<file path="config.mk">
export PLATFORM = asap7
export DESIGN_NAME = reg_file_sb_flat
export DESIGN_NICKNAME = d
export VERILOG_FILES = /design/src/rtl/reg_file_sb_if.sv /design/src/rtl/reg_file_sb.sv /design/src/flat_wrapper.sv
export SDC_FILE = /design/constraint.sdc
export NUM_CORES = 2
export LEC_CHECK = 0
export BUFFER_PORTS_ARGS = -buffer_cell BUFx2_ASAP7_75t_R
export CAP_MARGIN = 25
export CORE_ASPECT_RATIO = 2
export CORE_UTILIZATION = 58
export CORNER = TC
export CTS_CLUSTER_DIAMETER = 50
export DETAILED_ROUTE_END_ITERATION = 7
export PLACE_DENSITY_LB_ADDON = 0.05
export SETUP_SLACK_MARGIN = 2.0
export SLEW_MARGIN = 15
export SYNTH_ARGS = -nofsm -noshare
export SYNTH_HDL_FRONTEND = slang
export SYNTH_SLANG_ARGS = --single-unit
</file>
<file path="constraint.sdc">
# times in ps, capacitances in fF
create_clock -name clk -period 4140 [get_ports clk]
set_input_delay 207 -clock clk [delete_from_list [all_inputs] [get_ports clk]]
set_output_delay 207 -clock clk [all_outputs]
set_load 10 [all_outputs]
</file>
<file path="src/rtl/reg_file_sb_if.sv">
// rtl/reg_file_sb_if.sv - write, read, issue and status signals of the register file
interface reg_file_sb_if #(
    parameter int DATA_W   = 32,
    parameter int ADDR_W   = 5,
    parameter int NUM_READ = 2
);
    logic                         we;
    logic [ADDR_W-1:0]            Rd;
    logic [DATA_W-1:0]            data_in;
    logic [1:0]                   wr_size;
    logic                         wr_unsigned;
    logic [NUM_READ*ADDR_W-1:0]   Rs;
    logic [NUM_READ*DATA_W-1:0]   read_data;
    logic [NUM_READ-1:0]          rs_ready;
    logic                         issue_valid;
    logic [ADDR_W-1:0]            issue_rd;
    logic [ADDR_W:0]              pend_count;

    modport master (
        output we, Rd, data_in, wr_size, wr_unsigned, Rs, issue_valid, issue_rd,
        input  read_data, rs_ready, pend_count
    );

    modport slave (
        input  we, Rd, data_in, wr_size, wr_unsigned, Rs, issue_valid, issue_rd,
        output read_data, rs_ready, pend_count
    );
endinterface

</file>
<file path="src/rtl/reg_file_sb.sv">
// rtl/reg_file_sb.sv - multi-port register file with load extension, bypass and pending scoreboard
module reg_file_sb #(
    parameter int DATA_W   = 32,
    parameter int ADDR_W   = 5,
    parameter int NUM_READ = 2,
    parameter int BYPASS   = 1,
    parameter int ZERO_REG = 1
) (
    input  logic          clk,
    input  logic          rst,
    reg_file_sb_if.slave  bus
);
    localparam int DEPTH = 2**ADDR_W;

    logic [DATA_W-1:0] regs [DEPTH];
    logic [DEPTH-1:0]  pending;
    logic [ADDR_W:0]   pend_cnt;
    logic [DATA_W-1:0] wdata_ext;
    logic              wr_ok;
    logic              set_ok;
    logic              inc;
    logic              dec;
    logic [DATA_W-1:0] rdata [NUM_READ];
    logic              rdy   [NUM_READ];

    always_comb begin
        wdata_ext = bus.data_in;
        case (bus.wr_size)
            2'b00:   wdata_ext = {{(DATA_W-8){~bus.wr_unsigned & bus.data_in[7]}}, bus.data_in[7:0]};
            2'b01:   wdata_ext = {{(DATA_W-16){~bus.wr_unsigned & bus.data_in[15]}}, bus.data_in[15:0]};
            default: wdata_ext = bus.data_in;
        endcase
    end

    assign wr_ok  = bus.we && !((ZERO_REG != 0) && (bus.Rd == '0));
    assign set_ok = bus.issue_valid && !((ZERO_REG != 0) && (bus.issue_rd == '0));

    // Count moves only when a bit actually flips; a same-register set+clear leaves the bit set.
    assign inc = set_ok && !pending[bus.issue_rd];
    assign dec = wr_ok && pending[bus.Rd] && !(set_ok && (bus.issue_rd == bus.Rd));

    always_ff @(posedge clk or posedge rst) begin
        if (rst) begin
            for (int i = 0; i < DEPTH; i++) begin
                regs[i] <= '0;
            end
        end else if (wr_ok) begin
            regs[bus.Rd] <= wdata_ext;
        end
    end

    always_ff @(posedge clk or posedge rst) begin
        if (rst) begin
            pending  <= '0;
            pend_cnt <= '0;
        end else begin
            if (wr_ok) begin
                pending[bus.Rd] <= 1'b0;
            end
            if (set_ok) begin
                pending[bus.issue_rd] <= 1'b1;
            end
            if (inc && !dec) begin
                pend_cnt <= pend_cnt + (ADDR_W+1)'(1);
            end else if (dec && !inc) begin
                pend_cnt <= pend_cnt - (ADDR_W+1)'(1);
            end
        end
    end

    for (genvar g = 0; g < NUM_READ; g++) begin : g_read
        logic [ADDR_W-1:0] rs;
        logic              byp;
        logic              is_zero;

        assign rs      = bus.Rs[g*ADDR_W +: ADDR_W];
        // Forwarding is suppressed during reset so reads stay zero while rst is high.
        assign byp     = (BYPASS != 0) && !rst && wr_ok && (bus.Rd == rs);
        assign is_zero = (ZERO_REG != 0) && (rs == '0);
        assign rdata[g] = is_zero ? '0 : (byp ? wdata_ext : regs[rs]);
        assign rdy[g]   = is_zero || byp || !pending[rs];
    end

    always_comb begin
        bus.read_data = '0;
        bus.rs_ready  = '0;
        for (int i = 0; i < NUM_READ; i++) begin
            bus.read_data[i*DATA_W +: DATA_W] = rdata[i];
            bus.rs_ready[i]                   = rdy[i];
        end
    end

    assign bus.pend_count = pend_cnt;
endmodule

</file>
<file path="src/flat_wrapper.sv">
// flat-port wrapper written by rule: the top's interface ports become plain ports
module reg_file_sb_flat 
#(
    parameter int DATA_W   = 32,
    parameter int ADDR_W   = 5,
    parameter int NUM_READ = 2,
    parameter int BYPASS   = 1,
    parameter int ZERO_REG = 1
)
  (clk, rst, bus_we, bus_Rd, bus_data_in, bus_wr_size, bus_wr_unsigned, bus_Rs, bus_issue_valid, bus_issue_rd, bus_read_data, bus_rs_ready, bus_pend_count);
  reg_file_sb_if #(.DATA_W(DATA_W), .ADDR_W(ADDR_W), .NUM_READ(NUM_READ)) bus_i ();
  input  logic clk;
  input  logic rst;
  input wire logic [$bits(bus_i.we)-1:0] bus_we;
  input wire logic [$bits(bus_i.Rd)-1:0] bus_Rd;
  input wire logic [$bits(bus_i.data_in)-1:0] bus_data_in;
  input wire logic [$bits(bus_i.wr_size)-1:0] bus_wr_size;
  input wire logic [$bits(bus_i.wr_unsigned)-1:0] bus_wr_unsigned;
  input wire logic [$bits(bus_i.Rs)-1:0] bus_Rs;
  input wire logic [$bits(bus_i.issue_valid)-1:0] bus_issue_valid;
  input wire logic [$bits(bus_i.issue_rd)-1:0] bus_issue_rd;
  output wire logic [$bits(bus_i.read_data)-1:0] bus_read_data;
  output wire logic [$bits(bus_i.rs_ready)-1:0] bus_rs_ready;
  output wire logic [$bits(bus_i.pend_count)-1:0] bus_pend_count;
  assign bus_i.we = bus_we;
  assign bus_i.Rd = bus_Rd;
  assign bus_i.data_in = bus_data_in;
  assign bus_i.wr_size = bus_wr_size;
  assign bus_i.wr_unsigned = bus_wr_unsigned;
  assign bus_i.Rs = bus_Rs;
  assign bus_i.issue_valid = bus_issue_valid;
  assign bus_i.issue_rd = bus_issue_rd;
  assign bus_read_data = bus_i.read_data;
  assign bus_rs_ready = bus_i.rs_ready;
  assign bus_pend_count = bus_i.pend_count;
  reg_file_sb #(.DATA_W(DATA_W), .ADDR_W(ADDR_W), .NUM_READ(NUM_READ), .BYPASS(BYPASS), .ZERO_REG(ZERO_REG)) u_core (.clk(clk), .rst(rst), .bus(bus_i));
endmodule
</file>
# Yosys cells after proc, flatten, opt, wreduce, memory -nomap -nowiden
# Cells that the tools add are included.
# Widths: inputs -> output; s select.
# word_totals
regBits,1062
input_bits,59
out_inout_bits,72
# op_classes
add_sub_neg,2
n_lt_le_gt_ge,10
eq_ne,4
mux,30
n_bitwise,9
n_reduce_logical,33
# op_table
op,n
$bwmux 1024,1
$mux 32,11
$bmux 32 s5,2
$demux 32 s5,1
$pmux 32 s2,1
$and 32x32->32,1
$not 32->32,1
$or 32x32->32,1
$lt 5x6->1 const B,4
$bmux 1 s5,4
$logic_not 5->1,4
$ge 6x6->1 const B,3
$not 5->6,3
$eq 5x5->1,3
$logic_and 1x1->1,14
$mux 6,2
$demux 1 s5,2
$ge 5x1->1 const B,2
$logic_not 1->1,9
$add 6x1->6 const B,1
$lt 6x1->1 const B,1
$mux 1,6
$sub 6x1->6 const B,1
$logic_or 1x1->1,4
5 further kinds,6

# Longest topological paths before layout
# depth
word_depth,9
mapped_depth,13
ltp_nobuf,11

# Worst setup path after synthesis
# No wires, ideal clock.
# synth_path
kind,in2out
startpoint,in rst
endpoint,out bus_read_data[10]
arrival_time_ps,3949.4
required_time_ps,3933.0
slack_ps,-16.4
path_stages,5
n_path_buf,1
path_cell_list,INVx1 -> AND3x1 -> INVx1 -> BUFx2 -> OA21x2
# synth_via
elab_chain_len,5
# synth_lines
element,line_no,text
start: declaration,flat_wrapper.sv:13,input logic rst;
$logic_not 1->1 (no line),--,
$logic_and 1x1->1 (2 in series),reg_file_sb.sv:78,assign byp = (BYPASS != 0) && !rst && wr_ok && (bus.Rd == rs);
$mux 32 (2 in series),reg_file_sb.sv:80,assign rdata[g] = is_zero ? '0 : (byp ? wdata_ext : regs[rs]);
end: declaration,flat_wrapper.sv:22,output wire logic [$bits(bus_i.read_data)-1:0] bus_read_data;
# No other way between the ends.

# Worst setup path after layout
# layout_path
startpoint,in bus_Rs[5]
endpoint,out bus_rs_ready[1]
# layout_via
elab_chain_len,4
word_cells_on_any_way,8
classes_between,1 x eq/ne; 2 x mux; 5 x reduce/logical
# layout_lines
element,line_no,text
start: declaration,flat_wrapper.sv:19,input wire logic [$bits(bus_i.Rs)-1:0] bus_Rs;
$bmux 1 s5 / $eq 5x5->1 (equally long branches),"reg_file_sb.sv:81, reg_file_sb.sv:78",
$mux 1 (implied by the code) / $logic_and 1x1->1 (equally long branches),"reg_file_sb.sv:81, reg_file_sb.sv:78",
$logic_not 1->1 / $logic_or 1x1->1 (equally long branches),reg_file_sb.sv:81,assign rdy[g] = is_zero || byp || !pending[rs];
$logic_or 1x1->1 *,reg_file_sb.sv:81,
end: declaration,flat_wrapper.sv:23,output wire logic [$bits(bus_i.rs_ready)-1:0] bus_rs_ready;
# Every way passes the cells marked *; elsewhere a longest branch is shown, timed or not. The select of a mux whose other input is x is not followed.

==> results.sh <==
export IMPL_dr_wl_m3_um=15400
export IMPL_io_buffers=130
export IMPL_drv_cap=0
export IMPL_die_w_um=31.2
export IMPL_yosys_warnings=1
export IMPL_yosys_area_top_type_share_pct=39.3
export IMPL_layout_drive_gt1_share_pct=32.6
export IMPL_yosysUniqueCellTypes=42
export IMPL_violations="max-slew violations"
export IMPL_tns_ps=0
export IMPL_top_layer_used="M7"
export IMPL_max_slew_margin_rel_pct=-1.86
export IMPL_fin_crit_sh_pct=26.2
export IMPL_synth_top_area_cell="DFFASRHQNx1"
export IMPL_cts_tree="done"
export IMPL_critPathKind="in2out"
export IMPL_syn_inst=7694
export IMPL_wl_m2_um=9240
export IMPL_n_fill_cell=9632
export IMPL_dieArea_mm2=0.00189
export IMPL_wl_um=31000
export IMPL_dieHeight_um=60.5
export IMPL_path_max_fanout=108
export IMPL_dp_cells=8737
export IMPL_htreeDepth=2
export IMPL_dpl_hpwl_um=17300
export IMPL_power_density_mw_per_mm2=984
export IMPL_cp_end_kind="primary output"
export IMPL_antenna_cells=0
export IMPL_synth_most_common_cell="NAND2x1"
export IMPL_io_pins=131
export IMPL_async_flop_share_pct=100
export IMPL_clk_pin_slew_ps=17
export IMPL_cts_buffers=51
export IMPL_synth_area_leaders="DFFASRHQNx1 39%, NAND2x1 13%, OA21x2 12%, OA211x2 11%, AO21x1 6.0%"
export IMPL_grt_max_degree=149
export IMPL_syn2layout_area_growth_pct=5.85
export IMPL_max_freq_mhz=923
export IMPL_ir_drop_v=0.000553
export IMPL_avgSynthCellArea_um2=0.129
export IMPL_cp_start_kind="input port"
export IMPL_worstPathRequired_ps=3933
export IMPL_multi_input_area_um2=512
export IMPL_avgViaCountPerCell=9.08
export IMPL_cts_root_buf="BUFx16f"
export IMPL_grt_pass1_vias=65242
export IMPL_drc=0
export IMPL_run_status="finished with violations"
export IMPL_hold_path_class="reg2reg"
export IMPL_finClkSkew_ps=6.14
export IMPL_clockBufferDepth=3
export IMPL_ctsResizeCount=0
export IMPL_fin_nets=8317
export IMPL_cts_sinks=1029
export IMPL_p_total_mw=1.03
export IMPL_cts_setup_buffers=0
export IMPL_p_leak_nw=717
export IMPL_core_mm2=0.00170
export IMPL_maxSlewViolCount=30
export IMPL_stdcell_count=8839
export IMPL_clock_latency_ps=99
export IMPL_wl_per_cell_um=3.51
export IMPL_dr_first_iter_drc_count=2798
export IMPL_syn_area_um2=992
export IMPL_final_setup_viol_count=0
export IMPL_tightest_slew_ps=326
export IMPL_seq_area_um2=390
export IMPL_overflow=0
export IMPL_fp_row_count=216
export IMPL_dpl_instance_area_mm2=0.00102
export IMPL_dr_wl_m4_um=5460
export IMPL_ys_seq_area_share_pct=39.3
export IMPL_hold_buffers=0
export IMPL_drtAntennaViolNets=0
export IMPL_ys_seq_elements=1029
export IMPL_globalRouteTotalUtil_pct=19.0
export IMPL_rsz0062_at_grt="no"
export IMPL_cp_arrival_ps=876
export IMPL_grt_first_pass_wirelength_um=43300
export IMPL_gp_congestion=0.596
export IMPL_final_hold_viol_count=0
export IMPL_synthFlopType="DFFASRHQNx1"
export IMPL_drt_pass1_iterations=5
export IMPL_period_needed_ps=1083
export IMPL_postLayoutCellArea_mm2=0.00105
export IMPL_initial_utilization_pct=58.3
export IMPL_via_count=80249
export IMPL_yosys_top_cells_count="1,462 x NAND2x1, 1,132 x OA21x2, 1,029 x DFFASRHQNx1"
-- cell usage in the layout, fill, tap and decap left out, types with 38 or more instances in the layout --
| cell | n |
|---|---|
| OAI21x1 | 95 |
| BUFx24 | 53 |
| OR3x1 | 306 |
| AND2x2 | 50 |
| OR2x2 | 124 |
| BUFx2 | 125 |
| OA211x2 | 898 |
| NAND2x1 | 1462 |
| AO21x1 | 683 |
| OA33x2 | 40 |
| NOR2x1 | 102 |
| INVx1 | 650 |
| AND3x1 | 102 |
| AO33x2 | 38 |
| TIEHIx1 | 1029 |
| AO221x1 | 69 |
| BUFx3 | 123 |
| OA21x2 | 1132 |
| DFFASRHQNx1 | 1029 |
-- metrics by stage --
step / hold WS, ps / setup WS, ps / utilization [%]
2_1_floorplan: 55.3 / 1767 / -
3_3_place_gp: 56.8 / 3118 / 59.9
3_5_place_dp: 58.1 / 3111 / 59.9
4_1_cts: 57.7 / 3107 / 61.5
5_1_grt: 59.1 / 3067 / 61.7
6_report: 57.7 / 3057 / 61.7
-- power breakdown --
part | total, mW | switching (mW) | internal (mW)
sequential | 0.420 | 0.0583 | 0.362
combinational | 0.360 | 0.169 | 0.190
clock | 0.252 | 0.109 | 0.143
total | 1.03 | 0.336 | 0.695
-- sequential cells by signal, summed over array words and instances, names as in the netlist --
signal and count:
u_core.bus.pend_count 6, u_core.pending 31, u_core.regs 992
-- cell type report --
class	count	share of cell area [%]
multi-input cells	5189	48.8
flip-flops and latches	1029	37.2
tie cells	1029	4.29
inverters	666	2.82
repair buffers	291	2.72
clock buffers	74	2.48
well taps	541	1.50
clock inverters	20	0.217
-- cell families after synthesis --
kind of cell               after synthesis  share of synthesized area (%)
AOI/OAI and AO/OA                     2990                           32.0
other                                    1                        0.00441
DFF                                   1029                           39.3
adders and majority gates                1                         0.0206
and+or+nand+nor                       2178                           19.3
xor gates and xnor gates                20                          0.329
buffers and inverters                 1475                           9.01
-- final timing paths --
path,start,endpoint,slack [ps],cells past startpoint
min in group asynchronous,rst,u_core.pending[10],143,2
min,u_core.pending[24],u_core.pending[24],58,1
max reg2reg,u_core.pending[15],u_core.bus.pend_count[4],3705,11
min reg2reg,u_core.pending[24],u_core.pending[24],58,1
max in group asynchronous,rst,u_core.regs[146],3602,5
max,bus_Rs[5],bus_rs_ready[1],3057,12
-- per-layer routing --
layer,up-vias,global-route usage [%]
M1,26495,-
M2,45100,43.5
M3,8018,39.9
M4,618,6.36
M5,15,3.35
M6,3,0
M7,-,0.0173
-- critical path, stage by stage --
cell     delay (ps)
BUFx8            26
BUFx6f           66
BUFx3           110
BUFx3           115
NAND2x1          19
OA211x2          44
OR3x1            30
AO21x1           23
AND3x1           18
OA211x2          34
INVx1            12
BUFx2            37
Power figures use the tool's default switching activity.
